**src/rtl/conv1d_kernel_scheduler.sv**
```systemverilog
// conv1d_kernel_scheduler: sequences NUM_KERNELS filter passes over one
// input buffer and one MAC unit (loop order: kernel, output, tap).
// Ports: clk, rst (async, active-high), start/busy/done host handshake,
// out_ready write backpressure, kernel_id, w_addr/x_addr/out_addr buffer
// addresses, clear/valid/write MAC and output-buffer strobes.
module conv1d_kernel_scheduler #(
    parameter int KERNEL_SIZE   = 3,
    parameter int STRIDE        = 1,
    parameter int INPUT_SIZE    = 27,
    parameter int NUM_KERNELS   = 4,
    parameter int W_ADDR_BITS   = 4,
    parameter int X_ADDR_BITS   = 5,
    parameter int OUT_ADDR_BITS = 7,
    localparam int OUTPUT_SIZE  = (INPUT_SIZE - KERNEL_SIZE) / STRIDE + 1,
    localparam int KID_BITS     = (NUM_KERNELS > 1) ? $clog2(NUM_KERNELS) : 1
) (
    input  logic                     clk,
    input  logic                     rst,
    input  logic                     start,
    input  logic                     out_ready,
    output logic                     busy,
    output logic                     done,
    output logic [KID_BITS-1:0]      kernel_id,
    output logic [W_ADDR_BITS-1:0]   w_addr,
    output logic [X_ADDR_BITS-1:0]   x_addr,
    output logic [OUT_ADDR_BITS-1:0] out_addr,
    output logic                     clear,
    output logic                     valid,
    output logic                     write
);

    localparam int O_BITS = (OUTPUT_SIZE > 1) ? $clog2(OUTPUT_SIZE) : 1;
    localparam int T_BITS = (KERNEL_SIZE > 1) ? $clog2(KERNEL_SIZE) : 1;

    typedef enum logic [2:0] {
        IDLE,
        CLEAR,
        MAC,
        VALID,
        WRITE,
        DONE
    } state_t;

    state_t            state;
    logic [O_BITS-1:0] o_cnt;
    logic [T_BITS-1:0] t_cnt;

    // Address arithmetic is done at 32 bits and truncated on assignment.
    logic [31:0] k_base;
    logic [31:0] o_base;
    logic [31:0] tap_next;
    logic [31:0] out_idx;
    logic        last_tap;
    logic        last_out;
    logic        last_kernel;

    assign k_base      = 32'(kernel_id) * 32'(KERNEL_SIZE);
    assign o_base      = 32'(o_cnt) * 32'(STRIDE);
    assign tap_next    = 32'(t_cnt) + 32'd1;
    assign out_idx     = 32'(kernel_id) * 32'(OUTPUT_SIZE) + 32'(o_cnt);
    assign last_tap    = (32'(t_cnt) == 32'(KERNEL_SIZE - 1));
    assign last_out    = (32'(o_cnt) == 32'(OUTPUT_SIZE - 1));
    assign last_kernel = (32'(kernel_id) == 32'(NUM_KERNELS - 1));

    // Outputs are registered and are loaded on the edge that enters the
    // state they belong to, so they always describe the current state.
    always_ff @(posedge clk or posedge rst) begin
        if (rst) begin
            state     <= IDLE;
            busy      <= 1'b0;
            done      <= 1'b0;
            clear     <= 1'b0;
            valid     <= 1'b0;
            write     <= 1'b0;
            kernel_id <= '0;
            w_addr    <= '0;
            x_addr    <= '0;
            out_addr  <= '0;
            o_cnt     <= '0;
            t_cnt     <= '0;
        end else begin
            case (state)
                IDLE: begin
                    if (start) begin
                        state     <= CLEAR;
                        busy      <= 1'b1;
                        clear     <= 1'b1;
                        kernel_id <= '0;
                        o_cnt     <= '0;
                        t_cnt     <= '0;
                    end
                end
                CLEAR: begin
                    state  <= MAC;
                    clear  <= 1'b0;
                    t_cnt  <= '0;
                    w_addr <= W_ADDR_BITS'(k_base);
                    x_addr <= X_ADDR_BITS'(o_base);
                end
                MAC: begin
                    if (last_tap) begin
                        state    <= VALID;
                        valid    <= 1'b1;
                        out_addr <= OUT_ADDR_BITS'(out_idx);
                    end else begin
                        t_cnt  <= t_cnt + 1'b1;
                        w_addr <= W_ADDR_BITS'(k_base + tap_next);
                        x_addr <= X_ADDR_BITS'(o_base + tap_next);
                    end
                end
                VALID: begin
                    state <= WRITE;
                    valid <= 1'b0;
                    write <= 1'b1;
                end
                WRITE: begin
                    // write and out_addr hold until the buffer accepts.
                    if (out_ready) begin
                        write <= 1'b0;
                        if (!last_out) begin
                            o_cnt <= o_cnt + 1'b1;
                            state <= CLEAR;
                            clear <= 1'b1;
                        end else if (!last_kernel) begin
                            kernel_id <= kernel_id + 1'b1;
                            o_cnt     <= '0;
                            state     <= CLEAR;
                            clear     <= 1'b1;
                        end else begin
                            state <= DONE;
                            done  <= 1'b1;
                            busy  <= 1'b0;
                        end
                    end
                end
                DONE: begin
                    state <= IDLE;
                    done  <= 1'b0;
                end
                default: begin
                    state <= IDLE;
                    busy  <= 1'b0;
                    done  <= 1'b0;
                    clear <= 1'b0;
                    valid <= 1'b0;
                    write <= 1'b0;
                end
            endcase
        end
    end

endmodule
```
**config.mk**
```make
export PLATFORM = ihp-sg13g2
export DESIGN_NAME = conv1d_kernel_scheduler
export DESIGN_NICKNAME = d
export VERILOG_FILES = /design/src/rtl/conv1d_kernel_scheduler.sv
export SDC_FILE = /design/constraint.sdc
export NUM_CORES = 1
export LEC_CHECK = 0
export BUFFER_PORTS_ARGS = -buffer_cell sg13g2_buf_2
export CAP_MARGIN = 15
export CORE_MARGIN = 22
export CORE_UTILIZATION = 25
export CTS_BUF_LIST = sg13g2_buf_4
export DETAILED_ROUTE_END_ITERATION = 12
export HOLD_SLACK_MARGIN = 0.03
export PLACE_DENSITY = 0.4
export REMOVE_ABC_BUFFERS = 1
export SYNTH_ARGS = -nofsm -noshare
export SYNTH_HDL_FRONTEND = slang
export SYNTH_SLANG_ARGS = --single-unit
```
**constraint.sdc**
```tcl
create_clock -name clk -period 1.1 [get_ports clk]
set_input_delay 0.055 -clock clk [delete_from_list [all_inputs] [get_ports clk]]
set_output_delay 0.055 -clock clk [all_outputs]
set_load 0.01 [all_outputs]
```
==> results of run 1 <==
==> path summary, 6_finish.rpt <==
check / start / endpoint / slack [ns] / cells after the start
setup / recovery: state[1] / w_addr[1] / 0.06 / 6
hold / removal: out_ready / state[2] / 0.07 / 3
setup reg to reg: state[1] / w_addr[1] / 0.06 / 6
hold reg to reg: out_addr[4] / out_addr[4] / 0.28 / 2
max in group asynchronous: rst / state[0] / 0.63 / 3
min in group asynchronous: rst / t_cnt[1] / 0.20 / 2
==> critical path, delay by kind of cell, from the launching register on <==
kind	cells	cell delay (ns)
DFF	1	0.20
AOI/OAI and AO/OA	2	0.27
and+or+nand+nor	2	0.19
xor gates and xnor gates	1	0.14
buffers and inverters	1	0.12
==> layout make-up <==
cell class                      instances  area [um2]  share of cell area [%]
Inverter                               10        54.4                    1.26
Timing Repair Buffer                   85         773                    17.8
Clock buffer                            9         131                    3.02
Sequential cell                        33        1620                    37.4
Multi-Input combinational cell        175        1720                    39.6
Clock inverter                          7        38.1                   0.880
==> flip-flops by register name, summed over array words and instances (netlist names) <==
register   count
busy           1
clear          1
done           1
kernel_id      2
o_cnt          5
out_addr       7
state          3
t_cnt          2
valid          1
w_addr         4
write          1
x_addr         5
==> routing by layer <==
metal | track usage, % | vias to the layer above | wire, um
Metal5 | 0 | - | 0
Metal4 | 0 | 0 | 26
Metal3 | 6.95 | 6 | 3510
Metal2 | 8.90 | 784 | 3810
Metal1 | - | 984 | -
==> cells by family after synthesis <==
group / count (synthesis)
and+or+nand+nor: 92
xor gates and xnor gates: 17
AOI/OAI and AO/OA: 64
DFF: 33
muxes: 2
buffers and inverters: 23
==> cell usage after synthesis, drive strengths merged (6+ instances only) <==
master / number
nand2b: 8
nor2b: 7
nor2: 27
a22oi: 6
inv: 10
nand2: 20
xnor2: 14
dfrbpq: 33
o21ai: 31
buf: 13
a21oi: 21
and2: 7
==> power by group through the flow <==
| stage | clock (mW) | sequential, mW | combinational, mW |
|---|---|---|---|
| finish | 0.641 | 2.31 | 1.59 |
| global route | 0.711 | 2.35 | 1.79 |
| CTS | 0.664 | 2.32 | 1.58 |
| detailed placement | 0 | 2.34 | 1.58 |
| global placement | 0 | 2.33 | 1.59 |
| floorplan | 0 | 2.44 | 0.712 |
==> through the flow <==
step	std cells	total power, mW	hold WS [ns]	cell area, um2
3_5_place_dp	302	3.91	0.276	4110
5_1_grt	319	4.86	0.0694	4330
3_3_place_gp	302	3.92	0.276	4110
6_report	319	4.55	0.0725	4330
2_1_floorplan	218	3.15	0.202	3380
4_1_cts	318	4.56	0.0616	4280
==> timing repair <==
item,in CTS,in global routing
hold buffers,0,0
resized for setup,0,12
setup buffers,0,1
setup endpoints to repair,0,12
==> run_results.csv, run 1 <==
group,metric,value,unit
outcome,outcome,"finished clean",
detailed_routing,remaining_drc_errors,0,
placed_design,post-dp-hpwl,5840,um
setup_path,worst_path_largest_cell_delay,0.20,ns
global_routing,track_usage,3.91,%
synthesis,synthesis.area,0.00352,mm2
detailed_routing,wire_length_after_detailed_routing,7340,um
power,switching_power,1.28,mW
synthesis,synth_simple_gate_area_share,22.9,%
layout,p_r_area_growth_vs_syn,23.1,%
detailed_routing,vias,1774,
cts,clkSinkCount,33,
cts,number_of_h_tree_branching_levels,3,
flow_run,maxCapViolCount,0,
synthesis,synth_top_cells_by_area,"sg13g2_dfrbpq_1 (46%), sg13g2_o21ai_1 (8.0%), sg13g2_xnor2_1 (5.8%), sg13g2_nor2_1 (5.4%), sg13g2_a21oi_1 (5.2%)",
setup_path,worst_setup_path_end_kind,"flop",
sta,max_freq,0.963,GHz
cts,clkLatencyLatePin,0.23,ns
detailed_routing,post_drt_wl_per_cell,23.0,um
power,p_leak,605,nW
die,floorplan.rows,31,
die,num_io_pins,27,
sta,grt_setup_unrepaired,"true",
sta,timing.final.crit_period,1.04,ns
sta,max_fanout_violation_count,0,
power,power.switching_fraction,28.2,%
synthesis,average_cell_area_after_synthesis,15.2,um2
synthesis,synth.area.mux_share,1.03,%
die,total_die_area,0.0264,mm2
power,p_per_area,1050,mW/mm2
placed_design,gp_congestion,0.473,
layout,layout.cells.most_common_list,"sg13g2_buf_1 (40), sg13g2_buf_2 (38), sg13g2_dfrbpq_1 (32)",
synthesis,synthesis.yosys.warnings,1,
sta,worst_pin_slew,0.214,ns
cts,clk_transition_reported_paths,0.04,ns
placed_design,portBuffers,26,
power,intPower,3.27,mW
die,initial_utilization,25.4,%
detailed_routing,ant_nets,0,
hold_path,holdCritPathClass,"input port to flop",
layout,finalCoreUtilization,31.3,%
die,tap-cell-count,0,
cts,root_buffer,"sg13g2_buf_4",
global_routing,grt_pass1_wl,11400,um
synthesis,synthesis.instances,231,
setup_path,critPathMaxFanout,6,
synthesis,synth_comb_area_leader,"simple AND/OR/NAND/NOR gates",
sta,report.final.setup_viol,0,
detailed_routing,drt_pass1_iterations,4,
cts,cts_buffer_depth,2,
die,chipHeight,163,um
detailed_routing,drt-initial-drc-count,43,
detailed_routing,vias_per_cell,5.56,
sta,setup-tns-final,0,ns
setup_path,worstPathRequired,1.21,ns
die,placeableCoreArea,0.0138,mm2
sta,hold_viol,0,
layout,final_layout_size_suffix_gt1_share,20.7,%
layout,finish.net_count,318,
global_routing,first_global_vias,1884,
synthesis,yosysUniqueCellTypes,33,
sta,maxSlewHeadroom,91.5,%
setup_path,worst_setup_path_start_kind,"flop",
synthesis,synth-xor-area-share,7.01,%
synthesis,post-synth-top-area-fraction,46.0,%
synthesis,post-synth-top-area-cell,"sg13g2_dfrbpq_1",
power,peak_vdd_ir,9.22,mV
synthesis,compound_cell_area_share_of_the_yosys_netlist,17.6,%
synthesis,ys_seq_area_share,46.0,%
global_routing,grt_remaining_overflow,0,
synthesis,ys_seq_elements,33,
power,clkPwrFrac,14.1,%
sta,setup_ws,0.0621,ns
layout,most_frequent_standard_cell_in_the_layout_excluding_fill_and_tap_cells,"sg13g2_buf_1",
layout,diodes,0,
global_routing,antenna_violations_before_repair,0,
layout,fillers,973,
global_routing,grt_start_max_net_pins,9,
setup_path,cp.arrival,1.15,ns
setup_path,worst_path_max_delay_cell,"sg13g2_dfrbpq_2",
cts,cts_tree,"built",
sta,report.final.slew_viol_count,0,
setup_path,cp_cell_sequence,"nor2b_2 -> buf_4 -> nand3b_1 -> a221oi_1 -> xnor2_1 -> a21oi_1",
power,seq_power_share,50.9,%
synthesis,ys_dominant_reg_cell,"sg13g2_dfrbpq_1",
die,dieWidth,163,um
placed_design,dpl_worst_slack,0.0214,ns
cts,number_of_buffers_added_by_the_clock_tree_synthesis_step,9,
sta,layout_worst_path_cycle_share,94.4,%
sta,final_setup_skew,0.00654,ns
power,share_comb_of_total_power,35.0,%
setup_path,criticalPathCategory,"flop to flop",
Note: power is estimated with default switching activity, not from simulation.
==> run 2: changes to the inputs <==
--- a/config.mk
+++ b/config.mk
@@ -12,7 +12,7 @@
 export CTS_BUF_LIST = sg13g2_buf_4
 export DETAILED_ROUTE_END_ITERATION = 12
 export HOLD_SLACK_MARGIN = 0.03
-export PLACE_DENSITY = 0.4
+export PLACE_DENSITY = 0.48
 export REMOVE_ABC_BUFFERS = 1
 export SYNTH_ARGS = -nofsm -noshare
 export SYNTH_HDL_FRONTEND = slang
==> run 2 against run 1 <==
Against the previous run: register-to-register slack about the same; die area did not move; worst hold slack improved by 0.021 ns; sequential power is essentially flat; critical endpoint is now out_addr[4]; global-route usage about the same; via count rose by 0.62%; clock power is 0.9% lower; clock skew fell by 0.0030 ns; non-clock buffer count is 5 lower; critical path type unchanged; highest routed layer unchanged; sequential share of layout area is 0.83 points higher; first-iteration DRC count is 79% higher; flip-flop and latch count stayed put.
==> run_results.csv, run 2 (synthesis gave the netlist of run 1 again) <==
group,metric,value,unit
cts,clk_transition_reported_paths,0.04,ns
hold_path,holdCritPathClass,"input port to flop",
die,dieWidth,163,um
detailed_routing,remaining_drc_errors,0,
setup_path,critPathMaxFanout,7,
sta,timing.final.crit_period,1.03,ns
layout,layout.cells.most_common_list,"sg13g2_buf_1 (39), sg13g2_buf_2 (37), sg13g2_o21ai_1 (31), sg13g2_dfrbpq_1 (31), sg13g2_nor2_1 (26)",
power,share_comb_of_total_power,34.1,%
sta,max_fanout_violation_count,0,
global_routing,grt_start_max_net_pins,9,
layout,finish.net_count,313,
detailed_routing,vias,1785,
sta,report.final.slew_viol_count,0,
placed_design,gp_congestion,0.474,
power,clkPwrFrac,14.1,%
sta,layout_worst_path_cycle_share,93.5,%
cts,cts_buffer_depth,2,
die,floorplan.rows,31,
power,seq_power_share,51.8,%
layout,diodes,0,
power,intPower,3.22,mW
outcome,outcome,"finished clean",
setup_path,worstPathRequired,1.20,ns
global_routing,antenna_violations_before_repair,0,
sta,final_setup_skew,0.00357,ns
detailed_routing,post_drt_wl_per_cell,23.0,um
die,chipHeight,163,um
sta,maxSlewHeadroom,90.9,%
global_routing,grt_pass1_wl,11300,um
layout,ff_latch_area,0.00162,mm2
die,tap-cell-count,0,
layout,regMostFlops,"out_addr",
die,total_die_area,0.0264,mm2
cts,cts_tree,"built",
layout,multi_input_comb_area,0.00171,mm2
layout,largest_register_ffs,7,
detailed_routing,wire_length_after_detailed_routing,7210,um
layout,reg.largest.list,"out_addr x7, o_cnt x5, x_addr x5",
sta,worst_hold_slack,0.0938,ns
placed_design,post-dp-hpwl,5690,um
power,power.switching_fraction,28.3,%
placed_design,portBuffers,26,
layout,most_frequent_standard_cell_in_the_layout_excluding_fill_and_tap_cells,"sg13g2_buf_1",
sta,report.final.setup_viol,0,
cts,cts_hold_buf,0,
global_routing,first_global_vias,1876,
power,p_per_area,1060,mW/mm2
cts,number_of_h_tree_branching_levels,3,
power,switching_power,1.27,mW
power,p_leak,611,nW
sta,hold_viol,0,
layout,p_r_area_growth_vs_syn,20.6,%
detailed_routing,drt_pass1_iterations,4,
power,peak_vdd_ir,7.53,mV
detailed_routing,drt-initial-drc-count,77,
cts,number_of_buffers_added_by_the_clock_tree_synthesis_step,9,
sta,setup-tns-final,0,ns
setup_path,criticalPathCategory,"flop to flop",
layout,final_layout_size_suffix_gt1_share,19.7,%
sta,max_freq,0.973,GHz
flow_run,maxCapViolCount,0,
sta,worst_pin_slew,0.228,ns
setup_path,worst_setup_path_start_kind,"flop",
detailed_routing,vias_per_cell,5.68,
placed_design,dpl_worst_slack,0.0123,ns
global_routing,track_usage,3.89,%
cts,root_buffer,"sg13g2_buf_4",
die,placeableCoreArea,0.0138,mm2
cts,clkLatencyLatePin,0.23,ns
die,initial_utilization,25.4,%
global_routing,grt_remaining_overflow,0,
detailed_routing,ant_nets,0,
setup_path,cp.arrival,1.13,ns
power,total_power,4.50,mW
setup_path,worst_setup_path_end_kind,"flop",
cts,clkSinkCount,33,
layout,fillers,966,
die,num_io_pins,27,
sta,setup_ws,0.0719,ns
run 2: changes by cell type in the layout (fill, tap and decap cells not counted):
cell             change
sg13g2_buf_1         -1
sg13g2_dfrbpq_2      +1
sg13g2_buf_2         -1
sg13g2_nor2_1        +1
sg13g2_buf_8         -3
sg13g2_dfrbpq_1      -1
sg13g2_nor2_2        -1
run 2: cell type report:
cell class                 count  area share (%)
multi-input combinational    175            40.4
sequential                    33            38.2
clock buffer                   9            3.08
clock inverter                 7           0.898
timing repair buffer          80            16.2
inverter                      10            1.28
run 2: power by group through the flow:
stage / clock [mW] / sequential, mW / combinational, mW
after floorplan: 0 / 2.44 / 0.712
after global placement: 0 / 2.35 / 1.52
after detailed placement: 0 / 2.35 / 1.51
after CTS: 0.659 / 2.33 / 1.54
after global routing: 0.706 / 2.37 / 1.73
final: 0.635 / 2.33 / 1.53
run 2: final timing paths:
check,from,to,slack [ns],cells after the start
max reg2reg,o_cnt[2],out_addr[4],0.07,7
min,out_ready,state[2],0.09,3
min reg2reg,out_addr[4],out_addr[4],0.28,2
max in group asynchronous,rst,busy,0.64,3
min in group asynchronous,rst,state[2],0.17,2
max,o_cnt[2],out_addr[4],0.07,7
run 2: layer usage:
layer / track usage [%] / routed length [um] / vias to the layer above
Metal3: 6.87 / 3460 / 24
Metal5: 0 / 0 / -
Metal1: - / - / 966
Metal2: 8.89 / 3660 / 795
Metal4: 0 / 85 / 0
run 2: metrics by stage:
step	cells	cell area (um2)	utilization (%)
2_1_floorplan	218	3380	-
3_3_place_gp	294	4030	29.1
3_5_place_dp	294	4030	29.1
4_1_cts	313	4220	30.5
5_1_grt	314	4240	30.7
6_report	314	4240	30.7
run 2: critical path: stages (launching register included):
cell	delay, ns
sg13g2_dfrbpq_1	0.18
sg13g2_buf_2	0.13
sg13g2_buf_1	0.16
sg13g2_and3_1	0.15
sg13g2_o21ai_1	0.06
sg13g2_o21ai_1	0.06
sg13g2_xnor2_1	0.09
sg13g2_o21ai_1	0.07
run 2: what timing repair did:
item / in CTS / in global routing
setup buffers: 3 / 1
hold endpoints to repair: 0 / 0
endpoints found under the setup margin: 1 / 17
resized for setup: 0 / 7
pin swaps: 0 / 2
==> run 3: changes to the inputs <==
--- a/config.mk
+++ b/config.mk
@@ -7,6 +7,8 @@
 export LEC_CHECK = 0
 export BUFFER_PORTS_ARGS = -buffer_cell sg13g2_buf_2
 export CAP_MARGIN = 15
+export CELL_PAD_IN_SITES_DETAIL_PLACEMENT = 0
+export CELL_PAD_IN_SITES_GLOBAL_PLACEMENT = 1
 export CORE_MARGIN = 22
 export CORE_UTILIZATION = 25
 export CTS_BUF_LIST = sg13g2_buf_4
==> run 3 against run 2 <==
Against the previous run: clock-buffer cell count is the same; die area is the same; cell count grew 3.5%.
==> run_results.csv, run 3 (synthesis gave the netlist of run 1 again) <==
group,metric,value,unit
die,num_io_pins,27,
sta,grt_setup_unrepaired,"true",
layout,finish.net_count,324,
layout,postLayoutCellArea,0.00441,mm2
die,floorplan.rows,31,
setup_path,criticalPathCategory,"flop to flop",
hold_path,holdCritPathClass,"input port to flop",
layout,regMostFlops,"out_addr",
detailed_routing,wire_length_after_detailed_routing,7410,um
die,tap-cell-count,0,
placed_design,gp_congestion,0.471,
sta,hold_viol,0,
placed_design,dpl-instance-area,0.00411,mm2
detailed_routing,vias,1813,
setup_path,worst_path_max_delay_cell,"sg13g2_dfrbpq_2",
sta,report.final.setup_viol,0,
setup_path,worstPathRequired,1.21,ns
layout,p_r_area_growth_vs_syn,25.5,%
global_routing,track_usage,4.15,%
die,chipHeight,163,um
die,dieWidth,163,um
setup_path,cp.arrival,1.13,ns
layout,layout.cells.most_common_list,"sg13g2_buf_1 (44), sg13g2_buf_2 (37), sg13g2_o21ai_1 (31), sg13g2_dfrbpq_1 (31), sg13g2_nor2_1 (25)",
sta,timing.final.crit_period,1.03,ns
detailed_routing,routed-wl-metal3,3520,um
setup_path,cp_cell_sequence,"buf_2 -> nand2b_1 -> o21ai_1 -> nor2b_2 -> buf_8 -> buf_4 -> nor2_1 -> a21oi_1",
detailed_routing,ant_nets,0,
cts,cts_tree,"built",
sta,final_setup_skew,0.00566,ns
layout,fillers,967,
detailed_routing,vias_per_cell,5.58,
placed_design,portBuffers,26,
cts,root_buffer,"sg13g2_buf_4",
layout,largest_register_ffs,7,
power,p_per_area,1040,mW/mm2
flow_run,maxCapViolCount,0,
sta,report.final.slew_viol_count,0,
setup_path,startpoint,"state[1]",
power,peak_vdd_ir,14.2,mV
global_routing,grt_start_max_net_pins,9,
detailed_routing,remaining_drc_errors,0,
cts,number_of_buffers_added_by_the_clock_tree_synthesis_step,9,
sta,setup-tns-final,0,ns
die,placeableCoreArea,0.0138,mm2
setup_path,worst_setup_path_end_kind,"flop",
sta,maxSlewHeadroom,91.6,%
detailed_routing,drt_pass1_iterations,4,
outcome,outcome,"finished clean",
sta,layout_worst_path_cycle_share,93.3,%
cts,clkSinkCount,33,
cts,clkLatencyLatePin,0.23,ns
global_routing,grt_pass1_wl,12100,um
die,total_die_area,0.0264,mm2
detailed_routing,drt-initial-drc-count,59,
setup_path,worst_path_largest_cell_delay,0.20,ns
cts,number_of_h_tree_branching_levels,3,
setup_path,critPathMaxFanout,8,
sta,max_fanout_violation_count,0,
layout,most_frequent_standard_cell_in_the_layout_excluding_fill_and_tap_cells,"sg13g2_buf_1",
detailed_routing,wirelength_metal2,3820,um
cts,cts_buffer_depth,2,
layout,diodes,0,
sta,max_freq,0.975,GHz
cts,clk_transition_reported_paths,0.04,ns
setup_path,worst_setup_path_start_kind,"flop",
cts,cts_hold_buf,0,
layout,final_layout_size_suffix_gt1_share,22.2,%
global_routing,grt_remaining_overflow,0,
setup_path,ff2ff_setup_slack,0.07,ns
die,initial_utilization,25.4,%
setup_path,r2r_start,"state[1]",
detailed_routing,metal4_wirelength,67,um
sta,worst_pin_slew,0.211,ns
global_routing,first_global_vias,2014,
power,p_leak,603,nW
detailed_routing,post_drt_wl_per_cell,22.8,um
hold_path,timing.hold.worst.start,"out_ready",
placed_design,post-dp-hpwl,5860,um
global_routing,antenna_violations_before_repair,0,
layout,reg.largest.list,"out_addr x7, o_cnt x5, x_addr x5",
layout,finalCoreUtilization,31.9,%
-- run 3: cell types whose count changed in the layout (fill, tap and decap cells not counted) --
cell / change
sg13g2_and2_1: -1
sg13g2_and2_2: +1
sg13g2_buf_1: +5
sg13g2_buf_4: +2
sg13g2_buf_8: +4
sg13g2_inv_1: -1
sg13g2_inv_2: +1
sg13g2_nand2b_1: -1
sg13g2_nand2b_2: +1
sg13g2_nor2_1: -1
sg13g2_nor2_2: +1
-- run 3: layout make-up --
cell class / instances / area, um2 / area share (%)
Inverter: 10 / 56.2 / 1.27
Multi-Input combinational cell: 175 / 1720 / 39.0
Timing Repair Buffer: 91 / 846 / 19.2
Clock buffer: 9 / 131 / 2.96
Sequential cell: 33 / 1620 / 36.7
Clock inverter: 7 / 38.1 / 0.863
-- run 3: final timing paths --
path | to | depth (start not counted)
max | x_addr[2] | 8
max reg2reg | x_addr[2] | 8
max in group asynchronous | valid | 3
min | state[2] | 3
min reg2reg | out_addr[3] | 2
min in group asynchronous | t_cnt[0] | 2
-- run 3: critical path: cells and delay by family (launching register included) --
kind,cells,cell delay (ns)
AND/OR/NAND/NOR,3,0.25
flip-flops,1,0.20
buffers and inverters,3,0.31
AO/OA/AOI/OAI,2,0.16
-- run 3: routing by layer --
| metal | vias up | GRT usage, % | share of wire (%) |
|---|---|---|---|
| Metal1 | 990 | - | - |
| Metal2 | 811 | 9.96 | 52 |
| Metal3 | 12 | 6.96 | 48 |
| Metal4 | 0 | 0 | 0.90 |
| Metal5 | - | 0 | 0 |
-- run 3: power breakdown --
group          switching, mW  total [mW]  internal (mW)
combinational          0.846        1.65          0.801
sequential             0.140        2.31           2.17
clock                  0.319       0.639          0.319
-- run 3: timing repair --
item | CTS | global route
gates resized for setup | 1 | 17
endpoints found under the setup margin | 1 | 13
setup buffers | 1 | 8
pin swaps | 2 | 12
-- run 3: stage by stage --
| step | hold WS [ns] | total power, mW | setup slack [ns] | instances |
|---|---|---|---|---|
| floorplan | 0.202 | 3.15 | -0.121 | 218 |
| global placement | 0.275 | 3.89 | -0.0140 | 300 |
| detailed placement | 0.275 | 3.88 | -0.0433 | 300 |
| CTS | 0.0720 | 4.55 | 0.0127 | 317 |
| global route | 0.0691 | 4.92 | -0.0224 | 325 |
| finish | 0.0825 | 4.60 | 0.0742 | 325 |
